===== src/rtl/ro_freq_meter.sv =====
// ro_freq_meter
//   Ring-oscillator frequency meter. Selects one of N_CH free-running oscillator outputs and
//   enables it. After a settle period it counts the oscillator's rising edges over a
//   programmable window of wb_clk_i cycles. Results are reported with a one-cycle valid pulse,
//   either once (single shot) or window after window (continuous) until aborted.
//
// Ports
//   wb_clk_i     in   1       sole clock, rising edge
//   wb_rst_ni    in   1       asynchronous active-low reset
//   ro_in        in   N_CH    raw oscillator outputs (asynchronous to wb_clk_i)
//   ch_sel       in   SEL_W   channel to measure, sampled on an accepted start
//   start        in   1       measurement request, accepted only when idle
//   cont         in   1       1 = continuous windows, 0 = single shot (sampled with start)
//   gate_cycles  in   GATE_W  window length in cycles, 0 behaves as 1 (sampled with start)
//   abort        in   1       stop any measurement, no result for the partial window
//   ro_enable    out  1       oscillator enable
//   busy         out  1       high while settling or measuring
//   result       out  CNT_W   saturated edge count of the last completed window
//   result_ch    out  SEL_W   channel that result belongs to
//   valid        out  1       one-cycle pulse when result/result_ch update
//   ovf          out  1       counter saturated in the last completed window
module ro_freq_meter #(
  parameter  int N_CH       = 16,
  parameter  int CNT_W      = 24,
  parameter  int GATE_W     = 20,
  parameter  int SETTLE_CYC = 64,
  localparam int SEL_W      = (N_CH > 1) ? $clog2(N_CH) : 1
) (
  input  logic              wb_clk_i,
  input  logic              wb_rst_ni,
  input  logic [N_CH-1:0]   ro_in,
  input  logic [SEL_W-1:0]  ch_sel,
  input  logic              start,
  input  logic              cont,
  input  logic [GATE_W-1:0] gate_cycles,
  input  logic              abort,
  output logic              ro_enable,
  output logic              busy,
  output logic [CNT_W-1:0]  result,
  output logic [SEL_W-1:0]  result_ch,
  output logic              valid,
  output logic              ovf
);

  localparam int SET_W = (SETTLE_CYC > 2) ? $clog2(SETTLE_CYC) : 1;
  localparam logic [CNT_W-1:0]  CNT_MAX  = {CNT_W{1'b1}};
  localparam logic [SET_W-1:0]  SET_LAST = SET_W'(SETTLE_CYC - 1);

  typedef enum logic [1:0] {
    IDLE    = 2'd0,
    SETTLE  = 2'd1,
    MEASURE = 2'd2
  } state_t;

  state_t              state_r;
  logic [SEL_W-1:0]    ch_r;
  logic [GATE_W-1:0]   gate_r;
  logic                cont_r;
  logic [SET_W-1:0]    settle_cnt_r;
  logic [GATE_W-1:0]   gate_cnt_r;
  logic [CNT_W-1:0]    edge_cnt_r;
  logic                ovf_int_r;
  logic                sync1_r;
  logic                sync2_r;
  logic                sync3_r;

  logic                ro_sel_s;
  logic                edge_s;
  logic [CNT_W-1:0]    edge_next_s;
  logic                ovf_hit_s;
  logic                gate_last_s;

  // Channel mux in front of the synchroniser; out-of-range channels read as a constant 0
  always_comb begin
    ro_sel_s = 1'b0;
    if ({{(32-SEL_W){1'b0}}, ch_r} < 32'(N_CH)) begin
      ro_sel_s = ro_in[ch_r];
    end else begin
      ro_sel_s = 1'b0;
    end
  end

  // Two-flop synchroniser plus one history flop for rising-edge detection
  always_ff @(posedge wb_clk_i or negedge wb_rst_ni) begin
    if (!wb_rst_ni) begin
      sync1_r <= 1'b0;
      sync2_r <= 1'b0;
      sync3_r <= 1'b0;
    end else begin
      sync1_r <= ro_sel_s;
      sync2_r <= sync1_r;
      sync3_r <= sync2_r;
    end
  end

  // Saturating edge count including this cycle's edge, and the last-window-cycle flag
  always_comb begin
    edge_s      = sync2_r & ~sync3_r;
    edge_next_s = edge_cnt_r;
    ovf_hit_s   = 1'b0;
    if (edge_s && (edge_cnt_r == CNT_MAX)) begin
      ovf_hit_s = 1'b1;
    end else if (edge_s) begin
      edge_next_s = edge_cnt_r + CNT_W'(1);
    end else begin
      edge_next_s = edge_cnt_r;
    end
    gate_last_s = (gate_cnt_r == (gate_r - GATE_W'(1)));
  end

  // Measurement FSM with registered outputs; abort overrides every state
  always_ff @(posedge wb_clk_i or negedge wb_rst_ni) begin
    if (!wb_rst_ni) begin
      state_r      <= IDLE;
      ch_r         <= '0;
      gate_r       <= GATE_W'(1);
      cont_r       <= 1'b0;
      settle_cnt_r <= '0;
      gate_cnt_r   <= '0;
      edge_cnt_r   <= '0;
      ovf_int_r    <= 1'b0;
      ro_enable    <= 1'b0;
      busy         <= 1'b0;
      result       <= '0;
      result_ch    <= '0;
      valid        <= 1'b0;
      ovf          <= 1'b0;
    end else begin
      valid <= 1'b0;
      if (abort) begin
        state_r   <= IDLE;
        ro_enable <= 1'b0;
        busy      <= 1'b0;
      end else begin
        case (state_r)
          IDLE: begin
            if (start) begin
              ch_r         <= ch_sel;
              gate_r       <= (gate_cycles == '0) ? GATE_W'(1) : gate_cycles;
              cont_r       <= cont;
              ovf          <= 1'b0;
              ro_enable    <= 1'b1;
              busy         <= 1'b1;
              settle_cnt_r <= '0;
              state_r      <= SETTLE;
            end
          end
          SETTLE: begin
            // Edges seen while settling are discarded; the count starts clean on entry
            if (settle_cnt_r == SET_LAST) begin
              edge_cnt_r <= '0;
              gate_cnt_r <= '0;
              ovf_int_r  <= 1'b0;
              state_r    <= MEASURE;
            end else begin
              settle_cnt_r <= settle_cnt_r + SET_W'(1);
            end
          end
          MEASURE: begin
            if (gate_last_s) begin
              // The edge of the last window cycle belongs to this window, not the next
              result    <= edge_next_s;
              result_ch <= ch_r;
              ovf       <= ovf_int_r | ovf_hit_s;
              valid     <= 1'b1;
              if (cont_r) begin
                edge_cnt_r <= '0;
                gate_cnt_r <= '0;
                ovf_int_r  <= 1'b0;
              end else begin
                state_r   <= IDLE;
                ro_enable <= 1'b0;
                busy      <= 1'b0;
              end
            end else begin
              gate_cnt_r <= gate_cnt_r + GATE_W'(1);
              edge_cnt_r <= edge_next_s;
              ovf_int_r  <= ovf_int_r | ovf_hit_s;
            end
          end
          default: begin
            state_r   <= IDLE;
            ro_enable <= 1'b0;
            busy      <= 1'b0;
          end
        endcase
      end
    end
  end

endmodule

===== config.mk =====
export PLATFORM = ihp-sg13g2
export DESIGN_NAME = ro_freq_meter
export DESIGN_NICKNAME = d
export VERILOG_FILES = /design/src/rtl/ro_freq_meter.sv
export SDC_FILE = /design/constraint.sdc
export NUM_CORES = 1
export LEC_CHECK = 0
export BUFFER_PORTS_ARGS = -buffer_cell sg13g2_buf_4
export CORE_AREA = 20 20 174 177
export CTS_CLUSTER_SIZE = 8
export DETAILED_ROUTE_END_ITERATION = 16
export DIE_AREA = 0 0 194 197
export PLACE_DENSITY_LB_ADDON = 0.08
export SYNTH_ARGS = -nofsm -noshare
export SYNTH_HDL_FRONTEND = slang
export SYNTH_SLANG_ARGS = --single-unit

===== constraint.sdc =====
create_clock -name wb_clk_i -period 2.7 [get_ports wb_clk_i]
set_input_delay 0.135 -clock wb_clk_i [delete_from_list [all_inputs] [get_ports wb_clk_i]]
set_output_delay 0.135 -clock wb_clk_i [all_outputs]
set_load 0.1 [all_outputs]

==> results.yml, run 1 <==
outcome:
  run_status: "finished with violations"
  violated_checks: "max-fanout violations"
grt:
  overflow: 0
  grt_max_degree: 17
  global_route_wire_length_before_repair_um: 34500
  global_route.usage.total: 0.0780
  antenna_found_initial: 0
  number_of_global_route_vias_before_repair: 5366
clocking:
  cts_tree: "built"
  postCtsResizedCells: 0
  cts.htree.levels: 4
  post_cts_setup_buffer_count: 0
  worst_setup_hold_path_clk_slew_ns: 0.03
  cts-root-buf: "buf_8"
  clock-sinks: 112
  clk_latency_ns: 0.30
  cts-root-to-sink-buffers: 2
  cts_made_buffers: 17
  hold_buffers: 0
synthesis:
  post_synth_and_or_nand_nor_area_fraction: 0.204
  synthDominantAreaCellType: "dfrbpq_1"
  compound_gate_portion_of_the_synthesized_area: 0.133
  synth_top_area_share: 0.474
  synth.most_common_cell: "dfrbpq_1"
  yosys_warning_count: 1
  avgSynthCellArea_sq_um: 16.7
  combinational_family_with_the_most_area_after_synthesis: "simple AND/OR/NAND/NOR gates"
  synth.top_cells.by_area: "dfrbpq_1, mux2_1, o21ai_1"
  synthesis.instances: 695
  synth_commonest_cells: "dfrbpq_1, o21ai_1, nor2_1, mux2_1, inv_1"
  synth.cell_area_sq_mm: 0.0116
  yosys.area_share.xor_xnor: 0.0313
  synth-seq-cells: 112
  synth_mux_area_frac: 0.0917
  yosysUniqueCellTypes: 34
  yosys_most_used_dff: "dfrbpq_1"
  synth_fp_nets: 740
  ys_seq_area_frac: 0.474
critical_path:
  worst-endpoint-required_ns: 2.87
  crit_path_max_fanout: 8
  worstRegToRegCells: 11
  worst_ep_arrival_time_ns: 2.55
  criticalPathCategory: "reg -> reg"
  cp-end-kind: "register"
  critical_path.startpoint_type: "register"
min_path:
  class_of_the_most_critical_hold_timing_path: "in -> reg"
  hold_crit_depth: 2
die:
  floorplan.die.width_um: 194
  design.die.area_sq_mm: 0.0382
  inserted_tap_cell_count: 0
  placeable_core_region_sq_mm: 0.0232
  floorplan.die.height_um: 197
  ioPinCount: 77
  floorplan.initialDensity: 0.499
  rows: 40
placement:
  dp.cells: 769
  preCtsSetupSlack_ns: 0.324
  io_buffer_count: 76
  detailedPlacementHpwl_um: 16900
  gpl.final_weighted_congestion: 0.559
power:
  power_leakage_nw: 710
  powerDensity_mw_per_mm2: 315
  vdd.ir_drop.worst_mv: 3.79
job:
  max-cap-violations: 0
timing:
  post-route-min-period_ns: 2.39
  timing.final.max_slew_violations: 0
  setup_ws_ns: 0.311
  rsz0062_at_grt: "no"
  worst_pin_slew_ns: 0.492
  finalSetupViolations: 0
  skew_ns: 0.00419
  worst_slew_slack_as_a_fraction_of_its_limit: 0.804
  pins_over_their_fanout_limit: 1
  timing.fmax_mhz: 419
  finalHoldViolations: 0
  final_setup_tns_ns: 0
  finalCritPeriodShare: 0.885
  hold_slack_ns: 0.0249
detailed_routing:
  route.detailed.wl_per_inst_um: 27.5
  routed_via_density: 6.54
  drt-total-wl_um: 21600
  first_pass_iters: 4
  num_vias: 5145
  post-route-drc-count: 0
  first_iter_violations: 221
  number_of_routed_nets_with_antenna_violations: 0
layout:
  final_cell_utilization_of_the_core: 0.572
  final.fill_count: 1238
  finish.cell_count_without_fillers: 787
  multi_input_gate_area_in_the_final_layout_sq_mm: 0.00532
  sequential_cell_area_sq_mm: 0.00549
  fin_nets: 834
  area_growth_syn_to_layout_pct: 14.8
  antennaDiodeCount: 0
  final_layout_size_suffix_gt1_frac: 0.132
==> cell usage in the layout (no fill, tap or decap) <==
cell type	instances
and3_1	4
nand3_1	27
nand2_2	1
dfrbpq_1	112
nand4_1	9
xnor2_1	17
a22oi_1	27
nand3b_1	10
buf_1	49
nor2_1	53
o21ai_1	70
buf_2	2
mux2_1	48
a21oi_1	37
and2_1	19
a21o_1	17
or2_1	15
nor4_2	3
nand2_1	39
inv_4	1
dlygate4sd3_1	1
nor2b_1	9
nor3_2	4
or3_1	7
nor3_1	16
inv_1	43
or4_1	4
mux4_1	5
xor2_1	8
a221oi_1	4
buf_4	76
buf_16	16
buf_8	1
and4_1	3
nand2b_1	14
nor4_1	16
==> flip-flops by register name (all words and copies together), names as in the netlist <==
register,count
valid,1
sync1_r,1
ovf_int_r,1
result_ch,4
result,24
ovf,1
edge_cnt_r,24
ch_r,4
settle_cnt_r,6
gate_cnt_r,20
gate_r,20
sync3_r,1
state_r,2
busy,1
cont_r,1
sync2_r,1
==> metal layers <==
metal / vias up / wire (um) / track usage
Metal1: 2717 / - / -
Metal2: 2357 / 11100 / 0.182
Metal3: 71 / 10200 / 0.135
Metal4: 0 / 299 / 0
Metal5: - / 0 / 0
==> worst max-delay path: stages (launching register included) <==
cell	delay [ns]
dfrbpq_1	0.22
nand2b_1	0.26
nor3_1	0.26
and2_1	0.16
mux2_1	0.18
nor4_1	0.13
nand4_1	0.30
o21ai_1	0.18
and2_1	0.20
inv_4	0.08
buf_1	0.18
o21ai_1	0.12
==> cell families after synthesis <==
kind of cell	Yosys count
flip-flops	112
multiplexers	53
buffers and inverters	97
AO/OA/AOI/OAI	155
AND/OR/NAND/NOR	253
XOR/XNOR	25
==> through the flow <==
stage	power, mW	instance area [sq um]
after floorplan	2.71	11600
after global placement	2.84	12500
after detailed placement	2.86	12500
after CTS	4.21	13300
after global routing	4.33	13300
final	4.19	13300
==> area by class of cell <==
cell class | instances | area share
clock buffers | 17 | 0.0564
flip-flops and latches | 112 | 0.413
inverters | 44 | 0.0184
repair buffers | 128 | 0.112
multi-input cells | 486 | 0.400
==> where the power goes <==
group,internal [mW],total [mW],switching [mW]
Clock,0.887,1.35,0.459
Sequential,2.30,2.38,0.0800
Combinational,0.230,0.463,0.233
Total,3.41,4.19,0.772
==> path summary, 6_finish.rpt <==
kind | from | endpoint | slack (ns)
worst max register to register | gate_r[1] | edge_cnt_r[10] | 0.31
worst max-delay path | gate_r[1] | edge_cnt_r[10] | 0.31
min in group asynchronous | wb_rst_ni | result_ch[2] | 0.39
worst min-delay path | ch_sel[0] | ch_r[0] | 0.02
max in group asynchronous | wb_rst_ni | gate_r[8] | 1.51
worst min register to register | sync1_r | sync2_r | 0.20
Note: power is estimated with default switching activity, not from simulation.
==> run 2, diff against run 1 <==
--- a/config.mk
+++ b/config.mk
@@ -14,3 +14,4 @@
 export SYNTH_ARGS = -nofsm -noshare
 export SYNTH_HDL_FRONTEND = slang
 export SYNTH_SLANG_ARGS = --single-unit
+export TNS_END_PERCENT = 1
==> constraint.sdc (replaced) <==
create_clock -name wb_clk_i -period 2.99 [get_ports wb_clk_i]
set_input_delay 0.1495 -clock wb_clk_i [delete_from_list [all_inputs] [get_ports wb_clk_i]]
set_output_delay 0.1495 -clock wb_clk_i [all_outputs]
set_load 0.02 [all_outputs]
==> results.yml, run 2 (same netlist as run 1, synthesis figures left out) <==
die:
  floorplan.die.width_um: 194
  floorplan.initialDensity: 0.499
  inserted_tap_cell_count: 0
  placeable_core_region_sq_mm: 0.0232
  floorplan.die.height_um: 197
  rows: 40
  design.die.area_sq_mm: 0.0382
  ioPinCount: 77
layout:
  sequential_cell_area_sq_mm: 0.00549
  antennaDiodeCount: 0
  largest_registers: "edge_cnt_r (24), result (24)"
  layout_commonest_cell: "dfrbpq_1"
  fin_nets: 831
  final_layout_size_suffix_gt1_frac: 0.130
  finish.cell_count_without_fillers: 784
  final.fill_count: 1241
  most-common-layout-cells: "dfrbpq_1, buf_4, o21ai_1"
  area_growth_syn_to_layout_pct: 14.5
  multi_input_gate_area_in_the_final_layout_sq_mm: 0.00532
timing:
  finalSetupViolations: 0
  finalHoldViolations: 0
  final_setup_tns_ns: 0
  timing.final.max_slew_violations: 0
  rsz0062_at_grt: "no"
  worst_slew_slack_as_a_fraction_of_its_limit: 0.865
  worst_pin_slew_ns: 0.340
  post-route-min-period_ns: 2.56
  pins_over_their_fanout_limit: 1
  timing.fmax_mhz: 390
  skew_ns: 0.00702
  finalCritPeriodShare: 0.858
job:
  max-cap-violations: 0
min_path:
  class_of_the_most_critical_hold_timing_path: "in -> reg"
grt:
  antenna_found_initial: 0
  grt_max_degree: 17
  overflow: 0
  global_route_wire_length_before_repair_um: 34400
  number_of_global_route_vias_before_repair: 5359
  global_route.usage.total: 0.0777
outcome:
  run_status: "finished with violations"
  violated_checks: "max-fanout violations"
power:
  vdd.ir_drop.worst_mv: 9.40
  sequentialPowerShare: 0.572
  internal_dissipation_mw: 3.08
  netSwitchingPower_mw: 0.666
  powerDensity_mw_per_mm2: 283
  clock_power_share: 0.324
  power_switching_share: 0.178
  power_frac_comb: 0.103
  power_leakage_nw: 711
clocking:
  cts-root-to-sink-buffers: 2
  cts_made_buffers: 17
  clock-sinks: 112
  clk_latency_ns: 0.30
  cts_tree: "built"
  cts-root-buf: "buf_8"
  hold_buffers: 0
  worst_setup_hold_path_clk_slew_ns: 0.03
  post_cts_setup_buffer_count: 0
  postCtsResizedCells: 0
  cts.htree.levels: 4
critical_path:
  critical_path.reg2reg.startpoint: "gate_r[1]"
  criticalPathCategory: "reg -> reg"
  worst-endpoint-required_ns: 3.15
  critical_path.startpoint_type: "register"
  r2r_end: "edge_cnt_r[4]"
  worstRegToRegCells: 11
  cp-end-kind: "register"
  worst_ep_arrival_time_ns: 2.73
  worst_setup_path_endpoint: "edge_cnt_r[4]"
  setup.reg_to_reg.worst_slack_ns: 0.43
  critPathLaunch: "gate_r[1]"
  crit_path_max_fanout: 8
placement:
  io_buffer_count: 76
  detailedPlacementHpwl_um: 16900
  dp.cells: 767
  gpl.final_weighted_congestion: 0.558
detailed_routing:
  num_vias: 5201
  drt-total-wl_um: 21400
  route.detailed.wl_per_inst_um: 27.3
  post-route-drc-count: 0
  first_iter_violations: 203
  number_of_routed_nets_with_antenna_violations: 0
  routed_via_density: 6.63
  first_pass_iters: 5
## run 2: changes by cell type in the layout (fill, tap and decap cells not counted), sizes merged
cell	delta
buf	-2
dlygate4sd3	-1
## run 2: stage by stage
step / instance area (sq um) / hold WS [ns] / util / setup WS, ns / power (mW)
after floorplan: 11600 / 0.184 / - / 1.07 / 2.42
after global placement: 12500 / 0.198 / 0.539 / 0.654 / 2.54
after detailed placement: 12500 / 0.203 / 0.539 / 0.504 / 2.55
after CTS: 13300 / 0.0126 / 0.571 / 0.473 / 3.77
after global routing: 13300 / 0.00356 / 0.571 / 0.227 / 3.87
final: 13300 / 0.0383 / 0.571 / 0.425 / 3.75
## run 2: cell type report
type / count / share of cell area
flip-flops and latches: 112 / 0.414
multi-input cells: 486 / 0.401
repair buffers: 125 / 0.110
clock buffers: 17 / 0.0565
inverters: 44 / 0.0185
## run 2: critical path, cell delays in order (launching register included)
cell and delay [ns]:
dfrbpq_1 0.21, nand2b_1 0.25, nor3_1 0.28, and2_1 0.17, mux2_1 0.17, nor4_1 0.14, nand4_1 0.33, o21ai_1 0.29
and2_1 0.23, inv_4 0.06, buf_1 0.16, o21ai_1 0.13
## run 2: worst min path at each step
| stage | from | end | slack, ns | cells after the start |
|---|---|---|---|---|
| floorplan | sync1_r | sync2_r | 0.18 | 0 |
| global placement | sync1_r | sync2_r | 0.20 | 0 |
| detailed placement | sync1_r | sync2_r | 0.20 | 0 |
| CTS | gate_cycles[3] | gate_r[3] | 0.01 | 2 |
| global route | gate_cycles[3] | gate_r[3] | 0.004 | 2 |
| finish | gate_cycles[3] | gate_r[3] | 0.04 | 2 |
## run 2: routing by layer
layer,track usage,wire [um],vias to the layer above
Metal1,-,-,2703
Metal3,0.136,10400,115
Metal5,0,23,-
Metal2,0.178,10400,2378
Metal4,0.000230,629,5
## run 2: power by group through the flow
stage                     registers, mW  logic, mW  clock network (mW)
after global routing               2.16      0.427                1.29
after detailed placement           2.16      0.389                   0
final                              2.14      0.388                1.21
after global placement             2.16      0.382                   0
after floorplan                    2.13      0.288                   0
after CTS                          2.14      0.390                1.24
==> run 3, diff against run 2 <==
--- a/config.mk
+++ b/config.mk
@@ -5,11 +5,12 @@
 export SDC_FILE = /design/constraint.sdc
 export NUM_CORES = 1
 export LEC_CHECK = 0
+export ABC_AREA = 1
 export BUFFER_PORTS_ARGS = -buffer_cell sg13g2_buf_4
-export CORE_AREA = 20 20 174 177
+export CORE_AREA = 20 20 171 174
 export CTS_CLUSTER_SIZE = 8
 export DETAILED_ROUTE_END_ITERATION = 16
-export DIE_AREA = 0 0 194 197
+export DIE_AREA = 0 0 191 194
 export PLACE_DENSITY_LB_ADDON = 0.08
 export SYNTH_ARGS = -nofsm -noshare
 export SYNTH_HDL_FRONTEND = slang
==> results.yml, run 3 <==
critical_path:
  critical_path.reg2reg.startpoint: "gate_r[0]"
  worstRegToRegCells: 19
  worst_path_dominant_cell_family: "simple AND/OR/NAND/NOR gates"
  cp.buffers_inverters: 3
  critical_path.startpoint_type: "register"
  timing.critical_path.slowest_stage_cell: "nor2b_2"
  worst-endpoint-required_ns: 3.17
  cp-end-kind: "register"
  crit_path_cell_trace: "inv_2, nor3_2, nand4_1, nor3_2, nand3_1, nor3_2, nand3_1, nor2_2, nand2_2, nor2_2, nand2_2, a21oi_1, nand2_1, nand2_1, nand3_1, nor2b_2, buf_8, buf_1, o21ai_1"
  worst_ep_arrival_time_ns: 2.88
  r2r_end: "result[22]"
  crit_path_max_incr_delay_ns: 0.36
  worst-path-stages: 19
  setup.reg_to_reg.worst_slack_ns: 0.29
  criticalPathCategory: "reg -> reg"
  crit_path_max_fanout: 8
layout:
  fin_nets: 957
  final_layout_size_suffix_gt1_frac: 0.138
  sequential_cell_area_sq_mm: 0.00549
  multi_input_gate_area_in_the_final_layout_sq_mm: 0.00475
  area_growth_syn_to_layout_pct: 18.1
  most-common-layout-cells: "nand2_1, dfrbpq_1, inv_1"
  antennaDiodeCount: 0
  layout_commonest_cell: "nand2_1"
  final.fill_count: 1243
  largest_registers: "edge_cnt_r (24), result (24)"
timing:
  finalCritPeriodShare: 0.903
  pins_over_their_fanout_limit: 1
  final_setup_tns_ns: 0
  timing.final.max_slew_violations: 0
  finalSetupViolations: 0
  worst_slew_slack_as_a_fraction_of_its_limit: 0.859
  worst_pin_slew_ns: 0.354
  post-route-min-period_ns: 2.70
  skew_ns: 0.0125
  finalHoldViolations: 0
  rsz0062_at_grt: "no"
  setup_ws_ns: 0.289
  timing.fmax_mhz: 370
die:
  ioPinCount: 77
  placeable_core_region_sq_mm: 0.0228
  design.die.area_sq_mm: 0.0371
  floorplan.die.width_um: 191
  inserted_tap_cell_count: 0
  floorplan.die.height_um: 194
  floorplan.initialDensity: 0.492
  rows: 40
synthesis:
  avgSynthCellArea_sq_um: 14.4
  yosys_warning_count: 1
  synth_commonest_cells: "nand2_1, dfrbpq_1, inv_1, o21ai_1, nor2_1"
  synth.most_common_cell: "nand2_1"
  synth.cell_area_sq_mm: 0.0112
  synth_top_area_share: 0.489
  yosys_most_used_dff: "dfrbpq_1"
  synth.top_cells.by_area: "dfrbpq_1, nand2_1, o21ai_1"
  synth-seq-cells: 112
  synth_fp_nets: 825
  yosysUniqueCellTypes: 30
  synthDominantAreaCellType: "dfrbpq_1"
  ys_seq_area_frac: 0.489
  synthesis.instances: 780
power:
  netSwitchingPower_mw: 0.659
  sequentialPowerShare: 0.588
  power_leakage_nw: 676
  internal_dissipation_mw: 3.14
  power_switching_share: 0.174
  powerDensity_mw_per_mm2: 287
  power_frac_comb: 0.093
  vdd.ir_drop.worst_mv: 17.2
  clock_power_share: 0.318
grt:
  number_of_global_route_vias_before_repair: 4999
  global_route.usage.total: 0.0699
  busiest_layer: "Metal2"
  overflow: 0
  global_route_wire_length_before_repair_um: 30200
  antenna_found_initial: 0
  grtUsagemetal4: 0
  grt_use_metal3: 0.104
  grt_util_metal2: 0.186
  grt_max_degree: 17
detailed_routing:
  route.detailed.wl_per_inst_um: 20.3
  first_iter_violations: 192
  post-route-drc-count: 0
  drt-total-wl_um: 18500
  first_pass_iters: 4
  num_vias: 4934
  number_of_routed_nets_with_antenna_violations: 0
  routed_via_density: 5.42
min_path:
  holdPathEnd: "gate_r[12]"
  class_of_the_most_critical_hold_timing_path: "in -> reg"
  startpoint_of_the_worst_hold_path: "gate_cycles[12]"
  hold_crit_depth: 3
clocking:
  cts_tree: "built"
  cts-root-to-sink-buffers: 2
  postCtsResizedCells: 0
  cts_made_buffers: 17
  worst_setup_hold_path_clk_slew_ns: 0.03
  cts.htree.levels: 4
  cts-root-buf: "buf_8"
  clk_latency_ns: 0.30
  clock-sinks: 112
placement:
  gpl.final_weighted_congestion: 0.521
  io_buffer_count: 76
  preCtsSetupSlack_ns: 0.141
  detailedPlacementHpwl_um: 14900
outcome:
  violated_checks: "max-fanout violations"
  run_status: "finished with violations"
job:
  max-cap-violations: 0
-- run 3: changes by cell type in the layout (fill, tap and decap cells not counted), moves of 15 or more --
cell     before  now
a22oi_1      27    1
nand2_1      39  215
mux2_1       48    6
or2_1        15    0
o21ai_1      70   94
a21oi_1      37   18
a21o_1       17    2
and2_1       19    3
inv_1        43  103
-- run 3: tightest hold or removal path, delay by kind of cell --
family          cells  cell delay [ns]
buf+inv             1             0.06
simple gates        1             0.04
compound gates      1             0.04
-- run 3: logic make-up after synthesis --
| group | Yosys count | share of synthesized area |
|---|---|---|
| multiplexers | 6 | 0.00971 |
| buffers and inverters | 134 | 0.0867 |
| AND/OR/NAND/NOR | 373 | 0.268 |
| AO/OA/AOI/OAI | 117 | 0.0965 |
| XOR/XNOR | 38 | 0.0492 |
| flip-flops | 112 | 0.489 |
-- run 3: repair_timing --
item	CTS	global route
setup buffers	0	4
setup endpoints to repair	0	29
endpoints found under the hold margin	1	0
hold buffers	1	0
-- run 3: metal layers --
layer,routed length (um),vias to the layer above
Metal5,0,-
Metal4,175,0
Metal3,7560,34
Metal2,10700,2095
Metal1,-,2805
-- run 3: cell type report --
type,count,share of cell area
sequential,112,0.414
inverter,104,0.0429
clock buffer,17,0.0566
timing repair buffer,143,0.127
multi-input combinational,534,0.359
-- run 3: worst max path at each step --
stage	end	start	slack [ns]
final	result[22]	gate_r[0]	0.29
after CTS	result[14]	sync2_r	0.11
after floorplan	gate_cnt_r[19]	gate_cnt_r[0]	0.88
after global placement	result[14]	edge_cnt_r[0]	0.24
after detailed placement	result[14]	sync2_r	0.14
after global routing	gate_cnt_r[7]	gate_r[0]	0.008
-- run 3: through the flow --
step                power (mW)  cells  area, sq um  hold WS (ns)   util
floorplan                 2.46    780        11200         0.184      -
global placement          2.60    888        12400         0.212  0.546
detailed placement        2.61    888        12400         0.206  0.546
CTS                       3.83    906        13200      0.000890  0.580
global route              3.93    910        13200       0.00610  0.581
finish                    3.80    910        13200        0.0219  0.581
-- run 3: power by group through the flow --
stage,clock network [mW],logic (mW),registers [mW]
CTS,1.24,0.358,2.23
detailed placement,0,0.355,2.25
global placement,0,0.351,2.25
finish,1.21,0.354,2.23
global route,1.29,0.402,2.24
floorplan,0,0.217,2.25
